==> config.mk <==
export PLATFORM = asap7
export DESIGN_NAME = vector_sweep_bist
export DESIGN_NICKNAME = d
export VERILOG_FILES = /design/src/rtl/vector_sweep_pkg.sv /design/src/rtl/vector_sweep_bist_misr_reg.sv /design/src/rtl/vector_sweep_bist.sv
export SDC_FILE = /design/constraint.sdc
export NUM_CORES = 1
export LEC_CHECK = 0
export CAP_MARGIN = 15
export CORE_MARGIN = 1.5
export CORE_UTILIZATION = 60
export CORNER = WC
export CTS_BUF_LIST = BUFx4_ASAP7_75t_R BUFx8_ASAP7_75t_R
export CTS_CLUSTER_DIAMETER = 40
export DETAILED_ROUTE_END_ITERATION = 16
export DONT_BUFFER_PORTS = 1
export PLACE_DENSITY = 0.78
export SLEW_MARGIN = 20
export SYNTH_ARGS = -nofsm -noshare
export SYNTH_HDL_FRONTEND = slang
export SYNTH_SLANG_ARGS = --single-unit
==> constraint.sdc <==
# times in ps, capacitances in fF
create_clock -name clk -period 790 [get_ports clk]
set_input_delay 0 -clock clk [delete_from_list [all_inputs] [get_ports clk]]
set_output_delay 0 -clock clk [all_outputs]
set_load 5 [all_outputs]
==> src/rtl/vector_sweep_pkg.sv <==
// Shared types and default MISR constants for the vector-sweep BIST engine.
package vector_sweep_pkg;

    typedef enum logic [1:0] {
        IDLE,
        APPLY,
        DONE
    } state_t;

    localparam logic [15:0] MISR_POLY_DEF = 16'hB400;
    localparam logic [15:0] MISR_SEED_DEF = 16'hFFFF;

endpackage

==> src/rtl/vector_sweep_bist_misr_reg.sv <==
// Galois multiple-input signature register with seed load and capture enable.
module misr_reg
    import vector_sweep_pkg::*;
#(
    parameter int unsigned     W    = 16,
    parameter logic [W-1:0]    POLY = W'(MISR_POLY_DEF),
    parameter logic [W-1:0]    SEED = W'(MISR_SEED_DEF)
) (
    input  logic         clk,
    input  logic         rst_n,
    input  logic         load_seed,
    input  logic         en,
    input  logic [W-1:0] din,
    output logic [W-1:0] sig
);

    logic [W-1:0] sig_step;

    always_comb begin
        sig_step = {sig[W-2:0], 1'b0} ^ (sig[W-1] ? POLY : '0) ^ din;
    end

    // Seed load wins over capture so a restart always begins from a known value.
    always_ff @(posedge clk or negedge rst_n) begin
        if (!rst_n) begin
            sig <= SEED;
        end else if (load_seed) begin
            sig <= SEED;
        end else if (en) begin
            sig <= sig_step;
        end
    end

endmodule

==> src/rtl/vector_sweep_bist.sv <==
// Exhaustive-vector BIST: sweeps all input vectors, compacts DUT outputs into a MISR.
module vector_sweep_bist
    import vector_sweep_pkg::*;
#(
    parameter int unsigned          IN_W      = 4,
    parameter int unsigned          OUT_W     = 2,
    parameter int unsigned          DWELL     = 20,
    parameter int unsigned          MISR_W    = 16,
    parameter logic [MISR_W-1:0]    MISR_POLY = MISR_W'(MISR_POLY_DEF),
    parameter logic [MISR_W-1:0]    MISR_SEED = '1
) (
    input  logic              clk,
    input  logic              rst_n,
    input  logic              start,
    input  logic              abort,
    input  logic [MISR_W-1:0] exp_sig,
    output logic [IN_W-1:0]   vec_out,
    output logic              vec_valid,
    input  logic [OUT_W-1:0]  dut_out,
    output logic              busy,
    output logic              done,
    output logic              pass,
    output logic [MISR_W-1:0] signature
);

    localparam int unsigned    DW_W    = $clog2(DWELL);
    localparam logic [DW_W-1:0] DW_LAST = DW_W'(DWELL - 1);
    localparam logic [DW_W-1:0] DW_ONE  = DW_W'(1);
    localparam logic [IN_W:0]   VEC_ONE = (IN_W + 1)'(1);

    state_t            state;
    state_t            state_nxt;
    logic [IN_W:0]     vec_cnt;
    logic [IN_W:0]     vec_inc;
    logic [DW_W-1:0]   dwell;
    logic [MISR_W-1:0] din_ext;
    logic [MISR_W-1:0] sig_nxt;
    logic              last_dwell;
    logic              last_vec;
    logic              go;
    logic              capture;
    logic              finish;
    logic              clear;

    always_comb begin
        vec_inc    = vec_cnt + VEC_ONE;
        last_dwell = (dwell == DW_LAST);
        last_vec   = vec_inc[IN_W];
        din_ext    = MISR_W'(dut_out);
        // Same step as misr_reg; needed here so pass is judged on the value being captured.
        sig_nxt    = {signature[MISR_W-2:0], 1'b0} ^
                     (signature[MISR_W-1] ? MISR_POLY : '0) ^ din_ext;
    end

    always_comb begin
        state_nxt = state;
        go        = 1'b0;
        capture   = 1'b0;
        finish    = 1'b0;
        clear     = 1'b0;
        case (state)
            IDLE: begin
                if (start && !abort) begin
                    go        = 1'b1;
                    state_nxt = APPLY;
                end
            end
            APPLY: begin
                if (abort) begin
                    clear     = 1'b1;
                    state_nxt = IDLE;
                end else if (last_dwell) begin
                    capture = 1'b1;
                    if (last_vec) begin
                        finish    = 1'b1;
                        state_nxt = DONE;
                    end
                end
            end
            DONE: begin
                if (abort) begin
                    clear     = 1'b1;
                    state_nxt = IDLE;
                end else if (start) begin
                    go        = 1'b1;
                    state_nxt = APPLY;
                end
            end
            default: state_nxt = IDLE;
        endcase
    end

    always_ff @(posedge clk or negedge rst_n) begin
        if (!rst_n) begin
            state <= IDLE;
        end else begin
            state <= state_nxt;
        end
    end

    always_ff @(posedge clk or negedge rst_n) begin
        if (!rst_n) begin
            vec_cnt <= '0;
            dwell   <= '0;
            done    <= 1'b0;
            pass    <= 1'b0;
        end else if (clear || go) begin
            vec_cnt <= '0;
            dwell   <= '0;
            done    <= 1'b0;
            pass    <= 1'b0;
        end else if (state == APPLY) begin
            if (last_dwell) begin
                dwell <= '0;
                // On the final vector the counter is left at all-ones for the DONE phase.
                if (finish) begin
                    done <= 1'b1;
                    pass <= (sig_nxt == exp_sig);
                end else begin
                    vec_cnt <= vec_inc;
                end
            end else begin
                dwell <= dwell + DW_ONE;
            end
        end
    end

    misr_reg #(
        .W    (MISR_W),
        .POLY (MISR_POLY),
        .SEED (MISR_SEED)
    ) u_misr (
        .clk       (clk),
        .rst_n     (rst_n),
        .load_seed (go),
        .en        (capture),
        .din       (din_ext),
        .sig       (signature)
    );

    assign vec_out   = vec_cnt[IN_W-1:0];
    assign vec_valid = (state == APPLY);
    assign busy      = (state == APPLY);

endmodule

==> flow_metrics.env, run 1 <==
export IMPL_root_buffer="BUFx4"
export IMPL_synth_simple_area_share=0.225
export IMPL_peakVddDrop_uv=531
export IMPL_crit_path_max_fanout=28
export IMPL_area_delta_synth_final_pct=11.9
export IMPL_place_hpwl_um=412
export IMPL_drtAntennaViolNets=0
export IMPL_hold_path_class="input port to flip-flop"
export IMPL_combPwrFrac=0.165
export IMPL_p_seq_frac=0.462
export IMPL_via_count=1903
export IMPL_synth_fa_ha_area_frac=0
export IMPL_cp_slowest_stage_delay_ps=109
export IMPL_clock_latency_ps=77
export IMPL_period_needed_ps=546
export IMPL_fin_area_um2=31.3
export IMPL_yosys_top_cells_area="DFFASRHQNx1, XOR2x2, AO21x1"
export IMPL_rows=24
export IMPL_power_frac_clock=0.373
export IMPL_viasPerCell=6.56
export IMPL_synth_cells=204
export IMPL_status="completed"
export IMPL_hold_slack_ps=0.615
export IMPL_internal_power_mw=0.0439
export IMPL_placed_area_um2=29.4
export IMPL_power_density_nw_per_um2=1980
export IMPL_critPathRequiredTime_ps=837
export IMPL_cp_start_kind="flip-flop"
export IMPL_cts_tree="done"
export IMPL_io_buffers=0
export IMPL_io_pins=46
export IMPL_post_route_period_util=0.692
export IMPL_r2r_slack_ps=244
export IMPL_finalPower_mw=0.0620
export IMPL_ys_ff_latch=30
export IMPL_synth_compound_area_frac=0.144
export IMPL_synth_async_reset_ratio=1.00
export IMPL_grt_max_degree=29
export IMPL_hp_start="start"
export IMPL_drt_first_pass_iters=3
export IMPL_tns_ps=0
export IMPL_htree_num_levels=2
export IMPL_max_cap_viol_count=0
export IMPL_max_freq_ghz=1.83
export IMPL_synth_comb_area_leader="simple AND/OR/NAND/NOR gates"
export IMPL_cts_sinks=30
export IMPL_yosys_area_top_type="DFFASRHQNx1"
export IMPL_drive_gt1_frac=0.335
export IMPL_finalClockSkew_ps=4.95
export IMPL_cp_cell_sequence="INVx2 -> OR5x1 -> OR3x1 -> BUFx2 -> NOR2x2 -> AND5x1 -> OR2x2"
export IMPL_endpoint="pass"
export IMPL_switching_share=0.287
export IMPL_grt_pass1_wl_um=876
export IMPL_fin_util=0.710
export IMPL_synthFlopType="DFFASRHQNx1"
export IMPL_finalMaxSlewViolations=0
export IMPL_dp_cells=267
export IMPL_yosysMostFrequentCell="DFFASRHQNx1"
export IMPL_ff2ff_path_depth=7
export IMPL_cts_made_buffers=5
export IMPL_yosysSeqAreaShare=0.407
export IMPL_finalSetupViolations=0
export IMPL_slew_headroom=0.379
export IMPL_crit_slowest_cell="OR5x1"
export IMPL_wl_per_cell_um=1.89
export IMPL_place_congestion=0.516
export IMPL_ys_warn_count=1
export IMPL_p_sw_mw=0.0178
export IMPL_synth_distinct_cells=29
export IMPL_die_h_um=9.83
export IMPL_grt_pass1_vias=1802
export IMPL_overflow=0
export IMPL_start_util=0.634
export IMPL_timing_rr_end="pass"
export IMPL_cts_setup_buffers=0
export IMPL_rsz0062_at_grt="no"
export IMPL_worstSetupPathType="flip-flop to flip-flop"
export IMPL_worst_slew_pin_slew_ps=199
export IMPL_worst_slack_ps=244
export IMPL_drtIter0Drc=44
export IMPL_syn_area_um2=28.0
export IMPL_startpoint="dwell[2]"
export IMPL_r2r_start="dwell[2]"
export IMPL_synth_top_area_frac=0.407
export IMPL_synthXorXnorAreaFrac=0.132
export IMPL_wl_um=549
export IMPL_clock_path_buffers=2
export IMPL_coreArea_um2=44.1
export IMPL_syn_avg_cell_area_um2=0.137
export IMPL_fin_nets=264
export IMPL_final_cells=290
export IMPL_netlist_top_cells_count="DFFASRHQNx1, INVx1, AO21x1, NAND2x1"
export IMPL_die_width_um=9.83
export IMPL_dp_slack_ps=251
export IMPL_p_leak_nw=324
export IMPL_endpoint_kind="flip-flop"
export IMPL_grt_usage=0.0708
export IMPL_post_route_drc_count=0
export IMPL_antennaDiodeCount=0
export IMPL_cts_clk_slew_worst_paths_ps=29
export IMPL_worstPathArrival_ps=593
export IMPL_die_area_um2=96.5
export IMPL_hold_viol=0
-- worst max-delay path, delay by kind of cell (launching register included) --
family / cells / cell delay, ps
buffers and inverters: 2 / 113
flip-flops: 1 / 105
AND/OR/NAND/NOR: 5 / 296
-- what timing repair did --
action	CTS	global route
endpoints found under the hold margin	46	0
gates resized for setup	0	0
hold buffers	16	0
-- how the worst min path moves through the flow --
stage,cells after the start,to,slack [ps]
after CTS,2,u_misr.sig[11],0.8
after global placement,0,u_misr.sig[11],-40
after floorplan,0,u_misr.sig[0],-43
after detailed placement,0,u_misr.sig[12],-40
after global routing,2,u_misr.sig[9],1
final,2,u_misr.sig[11],0.6
-- flip-flops by register name, indices dropped and copies added (netlist names) --
| signal | count |
|---|---|
| state | 2 |
| vec_cnt | 5 |
| done | 1 |
| dwell | 5 |
| u_misr.sig | 16 |
| pass | 1 |
-- final cells by class --
class / count / area [um^2]
tap: 48 / 1.40
multi-input combinational: 130 / 14.0
clock buffer: 7 / 0.714
inverter: 28 / 1.24
sequential: 30 / 11.4
timing repair buffer: 17 / 1.24
tie: 30 / 1.31
fill: 226 / 12.8
-- power by group through the flow --
stage	clock, mW	combinational, mW	sequential [mW]
3_5_place_dp	0	0.00813	0.0293
6_report	0.0231	0.0102	0.0286
2_1_floorplan	0	0.00814	0.0291
4_1_cts	0.0234	0.0101	0.0286
5_1_grt	0.0245	0.0107	0.0287
3_3_place_gp	0	0.00802	0.0292
-- cells by family after synthesis --
logic type / count (synthesis)
AO/OA/AOI/OAI: 39
AND/OR/NAND/NOR: 68
XOR/XNOR: 23
flip-flops: 30
other: 1
buffers and inverters: 43
-- layer usage --
metal / GRT usage / vias to the layer above / wire length, um
M7: 0 / - / 0
M6: 0 / 0 / 0
M5: 0.0415 / 0 / 44
M4: 0.0298 / 37 / 68
M3: 0.136 / 156 / 253
M2: 0.141 / 1013 / 182
M1: - / 697 / -
-- layout by cell type (no fill, tap or decap) --
cell         synthesis  layout
NAND2x1             17      17
NOR3x1               2       2
OR5x1                1       1
TIEHIx1              1      30
OA211x2              2       2
INVx1               27      27
OR4x1                1       1
AO21x1              17      17
OR2x2               16      16
AND2x2               3       3
XNOR2x2              7       7
AO21x2               2       2
OR3x1                5       5
AOI21x1              3       3
AOI221x1             1       1
INVx2                1       1
AND5x1               1       1
DFFASRHQNx1         30      30
BUFx2               10      17
XOR2x2              16      16
AO221x1              2       2
NOR2x1               8       8
AND3x1               9       9
OA21x2               9       9
AO32x1               3       3
AND4x1               4       4
NOR2x2               1       1
BUFx4                0       7
Note: power is estimated with default switching activity, not from simulation.
==> run 2, diff against run 1 <==
- ABC_AREA: not set -> 1
- CORE_UTILIZATION: 60 -> 58
- PLACE_DENSITY: 0.78 -> 0.79
- clock period: 790 -> 470 ps (I/O delays scaled with it)
==> flow_metrics.env, run 2 <==
export IMPL_status="completed"
export IMPL_switching_share=0.379
export IMPL_io_buffers=0
export IMPL_ff_latch_area_um2=11.4
export IMPL_clock_latency_ps=77
export IMPL_tns_ps=0
export IMPL_drt_first_pass_iters=2
export IMPL_yosys_top_cells_area="DFFASRHQNx1, XOR2x2, AO21x1"
export IMPL_htree_num_levels=2
export IMPL_critPathRequiredTime_ps=515
export IMPL_cts_clk_slew_worst_paths_ps=30
export IMPL_p_leak_nw=311
export IMPL_final_cell_mix="AO21x1, INVx1, DFFASRHQNx1, TIEHIx1, BUFx2"
export IMPL_top_register="u_misr.sig"
export IMPL_viasPerCell=6.05
export IMPL_cp_start_kind="flip-flop"
export IMPL_critPathTopFamily="flip-flops"
export IMPL_p_seq_frac=0.342
export IMPL_worstPathArrival_ps=489
export IMPL_slew_headroom=0.512
export IMPL_gr_usage_m2=0.139
export IMPL_post_route_period_util=0.945
export IMPL_internal_power_mw=0.126
export IMPL_ys_warn_count=1
export IMPL_die_area_um2=100
export IMPL_max_cap_viol_count=0
export IMPL_drtAntennaViolNets=0
export IMPL_netlist_top_cells_count="AO21x1, DFFASRHQNx1, INVx1"
export IMPL_multiInputGateArea_um2=14.5
export IMPL_cts_resized_gates=0
export IMPL_peakVddDrop_uv=1400
export IMPL_final_common_cell="AO21x1"
export IMPL_synth_top_area_frac=0.400
export IMPL_m4_usage=0.0282
export IMPL_critical_path_buf_inv_count=1
export IMPL_synth_distinct_cells=30
export IMPL_yosysSeqAreaShare=0.400
export IMPL_cpMostUsedCell="OAI21x1"
export IMPL_area_delta_synth_final_pct=16.0
export IMPL_die_h_um=10.0
export IMPL_post_route_drc_count=0
export IMPL_cts_sinks=30
export IMPL_syn_avg_cell_area_um2=0.144
export IMPL_grt_max_degree=18
export IMPL_grt_busiest_layer="M2"
export IMPL_endpoint_kind="flip-flop"
export IMPL_crit_path_max_fanout=5
export IMPL_drtIter0Drc=30
export IMPL_synthFlopType="DFFASRHQNx1"
export IMPL_largest_reg_flops=16
export IMPL_clock_path_buffers=2
export IMPL_grt_usage=0.0645
export IMPL_use_m3=0.121
export IMPL_worst_slew_pin_slew_ps=156
export IMPL_coreArea_um2=47.0
export IMPL_finalPower_mw=0.204
export IMPL_cts_made_buffers=5
export IMPL_synth_cells=197
export IMPL_antennaDiodeCount=0
export IMPL_reg_top3="u_misr.sig (16), dwell (5), vec_cnt (5)"
export IMPL_wl_um=500
export IMPL_yosysMostFrequentCell="AO21x1"
export IMPL_overflow=0
export IMPL_max_freq_ghz=2.25
export IMPL_finalClockSkew_ps=4.42
export IMPL_ys_ff_latch=30
export IMPL_period_needed_ps=444
export IMPL_grt_pass1_vias=1725
export IMPL_via_count=1803
export IMPL_yosys_area_top_type="DFFASRHQNx1"
export IMPL_grt_pass1_wl_um=827
export IMPL_place_congestion=0.491
export IMPL_finalSetupViolations=0
export IMPL_synth_async_reset_ratio=1.00
export IMPL_place_hpwl_um=394
export IMPL_worstSetupPathType="flip-flop to flip-flop"
export IMPL_root_buffer="BUFx4"
export IMPL_dp_slack_ps=50.5
export IMPL_drive_gt1_frac=0.294
export IMPL_r2r_slack_ps=26
export IMPL_cp_slowest_stage_delay_ps=138
export IMPL_num_fill_cells=255
export IMPL_power_frac_clock=0.251
export IMPL_start_util=0.605
export IMPL_fin_nets=269
export IMPL_syn_area_um2=28.5
export IMPL_p_sw_mw=0.0773
export IMPL_wl_per_cell_um=1.68
export IMPL_die_width_um=10.0
export IMPL_cp_cell_sequence="NAND3x2 -> BUFx2 -> OAI21x1 -> AO21x1 -> AND2x4 -> OAI21x1"
export IMPL_rows=25
export IMPL_cts_tree="done"
export IMPL_hold_viol=0
export IMPL_power_density_nw_per_um2=6180
export IMPL_io_pins=46
export IMPL_cts_setup_buffers=0
export IMPL_worst_slack_ps=25.8
export IMPL_hold_path_class="input port to asynchronous set/reset pin"
export IMPL_rsz0062_at_grt="no"
export IMPL_combPwrFrac=0.407
export IMPL_finalMaxSlewViolations=0
export IMPL_crit_slowest_cell="DFFASRHQNx1"
==> run 2: cell count changes in the layout (fill, tap and decap cells not counted), sizes merged, moves of 4 or more <==
cell | before | now
XOR2 | 16 | 21
AND4 | 4 | 0
NAND2 | 17 | 9
NAND3 | 0 | 8
OR3 | 5 | 0
OR2 | 16 | 0
NOR2 | 9 | 13
AO21 | 19 | 35
OAI21 | 0 | 9
BUF | 24 | 33
OA21 | 9 | 1
INV | 28 | 34
==> run 2: logic make-up after synthesis <==
| family | share of synthesized area |
|---|---|
| AO/OA/AOI/OAI | 0.176 |
| buffers and inverters | 0.0907 |
| AND/OR/NAND/NOR | 0.180 |
| flip-flops | 0.400 |
| XOR/XNOR | 0.153 |
| other | 0.00154 |
==> run 2: area by class of cell <==
type / instances / area share
sequential: 30 / 0.344
inverter: 34 / 0.0472
tie: 30 / 0.0397
clock buffer: 8 / 0.0313
tap: 50 / 0.0442
multi-input combinational: 121 / 0.438
timing repair buffer: 25 / 0.0552
==> run 2: worst paths after layout <==
kind / startpoint / to / depth (start not counted)
setup / recovery: state[0] / vec_cnt[3] / 6
hold / removal: rst_n / u_misr.sig[0] / 3
setup reg to reg: state[0] / vec_cnt[3] / 6
hold reg to reg: done / done / 1
max in group asynchronous: rst_n / state[1] / 4
min in group clk: dut_out[0] / u_misr.sig[0] / 4
==> run 2: worst min-delay path: stages <==
cell	delay, ps
BUFx2	19
BUFx2	22
BUFx2	69
==> run 2: what timing repair did <==
action                                 CTS  global route
endpoints found under the hold margin   40             0
hold buffers                            17             0
setup endpoints to repair                0             0
==> run 2: metal layers <==
metal	part of all wire	wire length (um)	vias to the layer above
M7	0	0	-
M4	0.13	63	32
M1	-	-	685
M6	0	0	0
M5	0.068	34	0
M3	0.46	230	130
M2	0.34	171	956
==> run 2: power groups by stage <==
stage,sequential [mW],combinational [mW],clock [mW]
final,0.0697,0.0831,0.0512
after global routing,0.0705,0.0868,0.0538
after floorplan,0.0709,0.0745,0
after detailed placement,0.0710,0.0799,0
after global placement,0.0707,0.0796,0
after CTS,0.0698,0.0835,0.0519
==> run 2: stage by stage <==
stage	std cells	hold WS, ps	utilization	instance area, um^2
after detailed placement	273	-37.7	0.654	30.7
after CTS	298	0.241	0.702	33.0
after global routing	298	2.21	0.702	33.0
after global placement	273	-37.8	0.654	30.7
final	298	1.65	0.702	33.0
after floorplan	226	-42.8	-	29.7
==> run 3, diff against run 2 <==
- CORE_ASPECT_RATIO: not set -> 1.2
- CORE_UTILIZATION: 58 -> 60
- PLACE_DENSITY: 0.79 -> 0.78
- clock period: 470 -> 515 ps (I/O delays scaled with it)
==> flow_metrics.env, run 3 (synthesis results as in run 2) <==
export IMPL_die_h_um=10.5
export IMPL_cts_tree="done"
export IMPL_clock_latency_ps=78
export IMPL_top_register="u_misr.sig"
export IMPL_max_freq_ghz=2.11
export IMPL_endpoint_kind="flip-flop"
export IMPL_cp_start_kind="flip-flop"
export IMPL_post_route_period_util=0.922
export IMPL_rows=27
export IMPL_place_congestion=0.521
export IMPL_clock_path_buffers=2
export IMPL_drive_gt1_frac=0.277
export IMPL_max_cap_viol_count=0
export IMPL_tns_ps=0
export IMPL_finalClockSkew_ps=5.57
export IMPL_period_needed_ps=475
export IMPL_hold_slack_ps=1.54
export IMPL_num_fill_cells=239
export IMPL_cts_sinks=30
export IMPL_grt_usage=0.0693
export IMPL_worstSetupPathType="flip-flop to flip-flop"
export IMPL_hold_viol=0
export IMPL_drtAntennaViolNets=0
export IMPL_p_leak_nw=299
export IMPL_htree_num_levels=2
export IMPL_root_buffer="BUFx4"
export IMPL_overflow=0
export IMPL_start_util=0.623
export IMPL_finalMaxSlewViolations=0
export IMPL_drt_first_pass_iters=2
export IMPL_hold_path_class="input port to asynchronous set/reset pin"
export IMPL_area_delta_synth_final_pct=14.2
export IMPL_slew_headroom=0.514
export IMPL_io_buffers=0
export IMPL_die_area_um2=97.9
export IMPL_worst_slew_pin_slew_ps=155
export IMPL_die_width_um=9.29
export IMPL_place_hpwl_um=427
export IMPL_gr_usage_m2=0.135
export IMPL_largest_reg_flops=16
export IMPL_peakVddDrop_uv=1300
export IMPL_io_pins=46
export IMPL_drtIter0Drc=35
export IMPL_via_count=1821
export IMPL_final_common_cell="AO21x1"
export IMPL_use_m3=0.150
export IMPL_finalSetupViolations=0
export IMPL_grt_pass1_wl_um=868
export IMPL_status="completed"
export IMPL_grt_pass1_vias=1774
export IMPL_coreArea_um2=45.7
export IMPL_antennaDiodeCount=0
export IMPL_viasPerCell=6.15
export IMPL_wl_per_cell_um=1.79
export IMPL_cts_clk_slew_worst_paths_ps=30
export IMPL_critPathRequiredTime_ps=563
export IMPL_wl_um=530
export IMPL_post_route_drc_count=0
export IMPL_reg_top3="u_misr.sig (16), dwell (5), vec_cnt (5)"
export IMPL_m4_usage=0.0247
export IMPL_fin_nets=263
export IMPL_power_density_nw_per_um2=5480
export IMPL_cts_made_buffers=5
export IMPL_grt_busiest_layer="M3"
export IMPL_worstPathArrival_ps=523
export IMPL_final_cell_mix="AO21x1, INVx1, DFFASRHQNx1, TIEHIx1, XOR2x2"
export IMPL_cts_resized_gates=0
export IMPL_grt_max_degree=18
export IMPL_rsz0062_at_grt="no"
export IMPL_crit_path_max_fanout=8
[run 3: cell types whose count changed in the layout (fill, tap and decap cells not counted)]
cell | before | now
BUFx4 | 5 | 6
BUFx2 | 25 | 19
INVx2 | 3 | 4
BUFx8 | 3 | 1
[run 3: routing by layer]
metal  part of all wire  wire length (um)
M2                 0.32               171
M3                 0.52               275
M4                 0.10                55
M7                    0                 0
M5                0.053                28
M6                    0                 0
[run 3: cell type report]
| cell class | count | area, um^2 | area share |
|---|---|---|---|
| multi-input combinational | 121 | 14.5 | 0.445 |
| sequential | 30 | 11.4 | 0.350 |
| tap | 54 | 1.57 | 0.0484 |
| inverter | 34 | 1.56 | 0.0480 |
| timing repair buffer | 19 | 1.39 | 0.0426 |
| tie | 30 | 1.31 | 0.0404 |
| clock buffer | 7 | 0.787 | 0.0242 |
| clock inverter | 1 | 0.0583 | 0.00179 |
[run 3: metrics by stage]
| step | instance area (um^2) | total power, mW | std cells | utilization | setup WS [ps] |
|---|---|---|---|---|---|
| after CTS | 32.5 | 0.178 | 296 | 0.712 | 41.1 |
| after floorplan | 29.7 | 0.133 | 226 | - | 94.3 |
| after detailed placement | 30.4 | 0.136 | 271 | 0.666 | 68.8 |
| after global routing | 32.5 | 0.184 | 296 | 0.712 | 23.3 |
| after global placement | 30.4 | 0.135 | 271 | 0.666 | 82.8 |
| final | 32.5 | 0.178 | 296 | 0.712 | 40.1 |
[run 3: where the power goes]
group / internal (mW) / leakage [nW] / switching, mW
clock network: 0.0218 / 13.9 / 0.0181
registers: 0.0560 / 70.6 / 0.00887
logic: 0.0288 / 215 / 0.0441
[run 3: path summary, 6_finish.rpt]
path | start | to | slack (ps) | cells after the start
worst max-delay path | state[0] | pass | 40 | 9
worst min-delay path | rst_n | u_misr.sig[0] | 2 | 3
worst max register to register | state[0] | pass | 40 | 9
worst min register to register | vec_cnt[2] | vec_cnt[2] | 89 | 1
max in group asynchronous | rst_n | dwell[3] | 393 | 4
min in group clk | start | state[0] | 4 | 4
[run 3: repair_timing]
item / CTS / global route
endpoints found under the setup margin: 0 / 0
setup buffers: 0 / 0
hold buffers: 17 / 0
endpoints found under the hold margin: 37 / 0
[run 3: worst max-delay path, cell delays in order, from the launching register on]
cell         delay (ps)
DFFASRHQNx1         137
NAND3x2              51
BUFx2                44
OAI21x1              52
INVx2                50
NAND2x1              24
NOR2x1               24
NAND3x1              15
BUFx2                31
AOI21x1              16
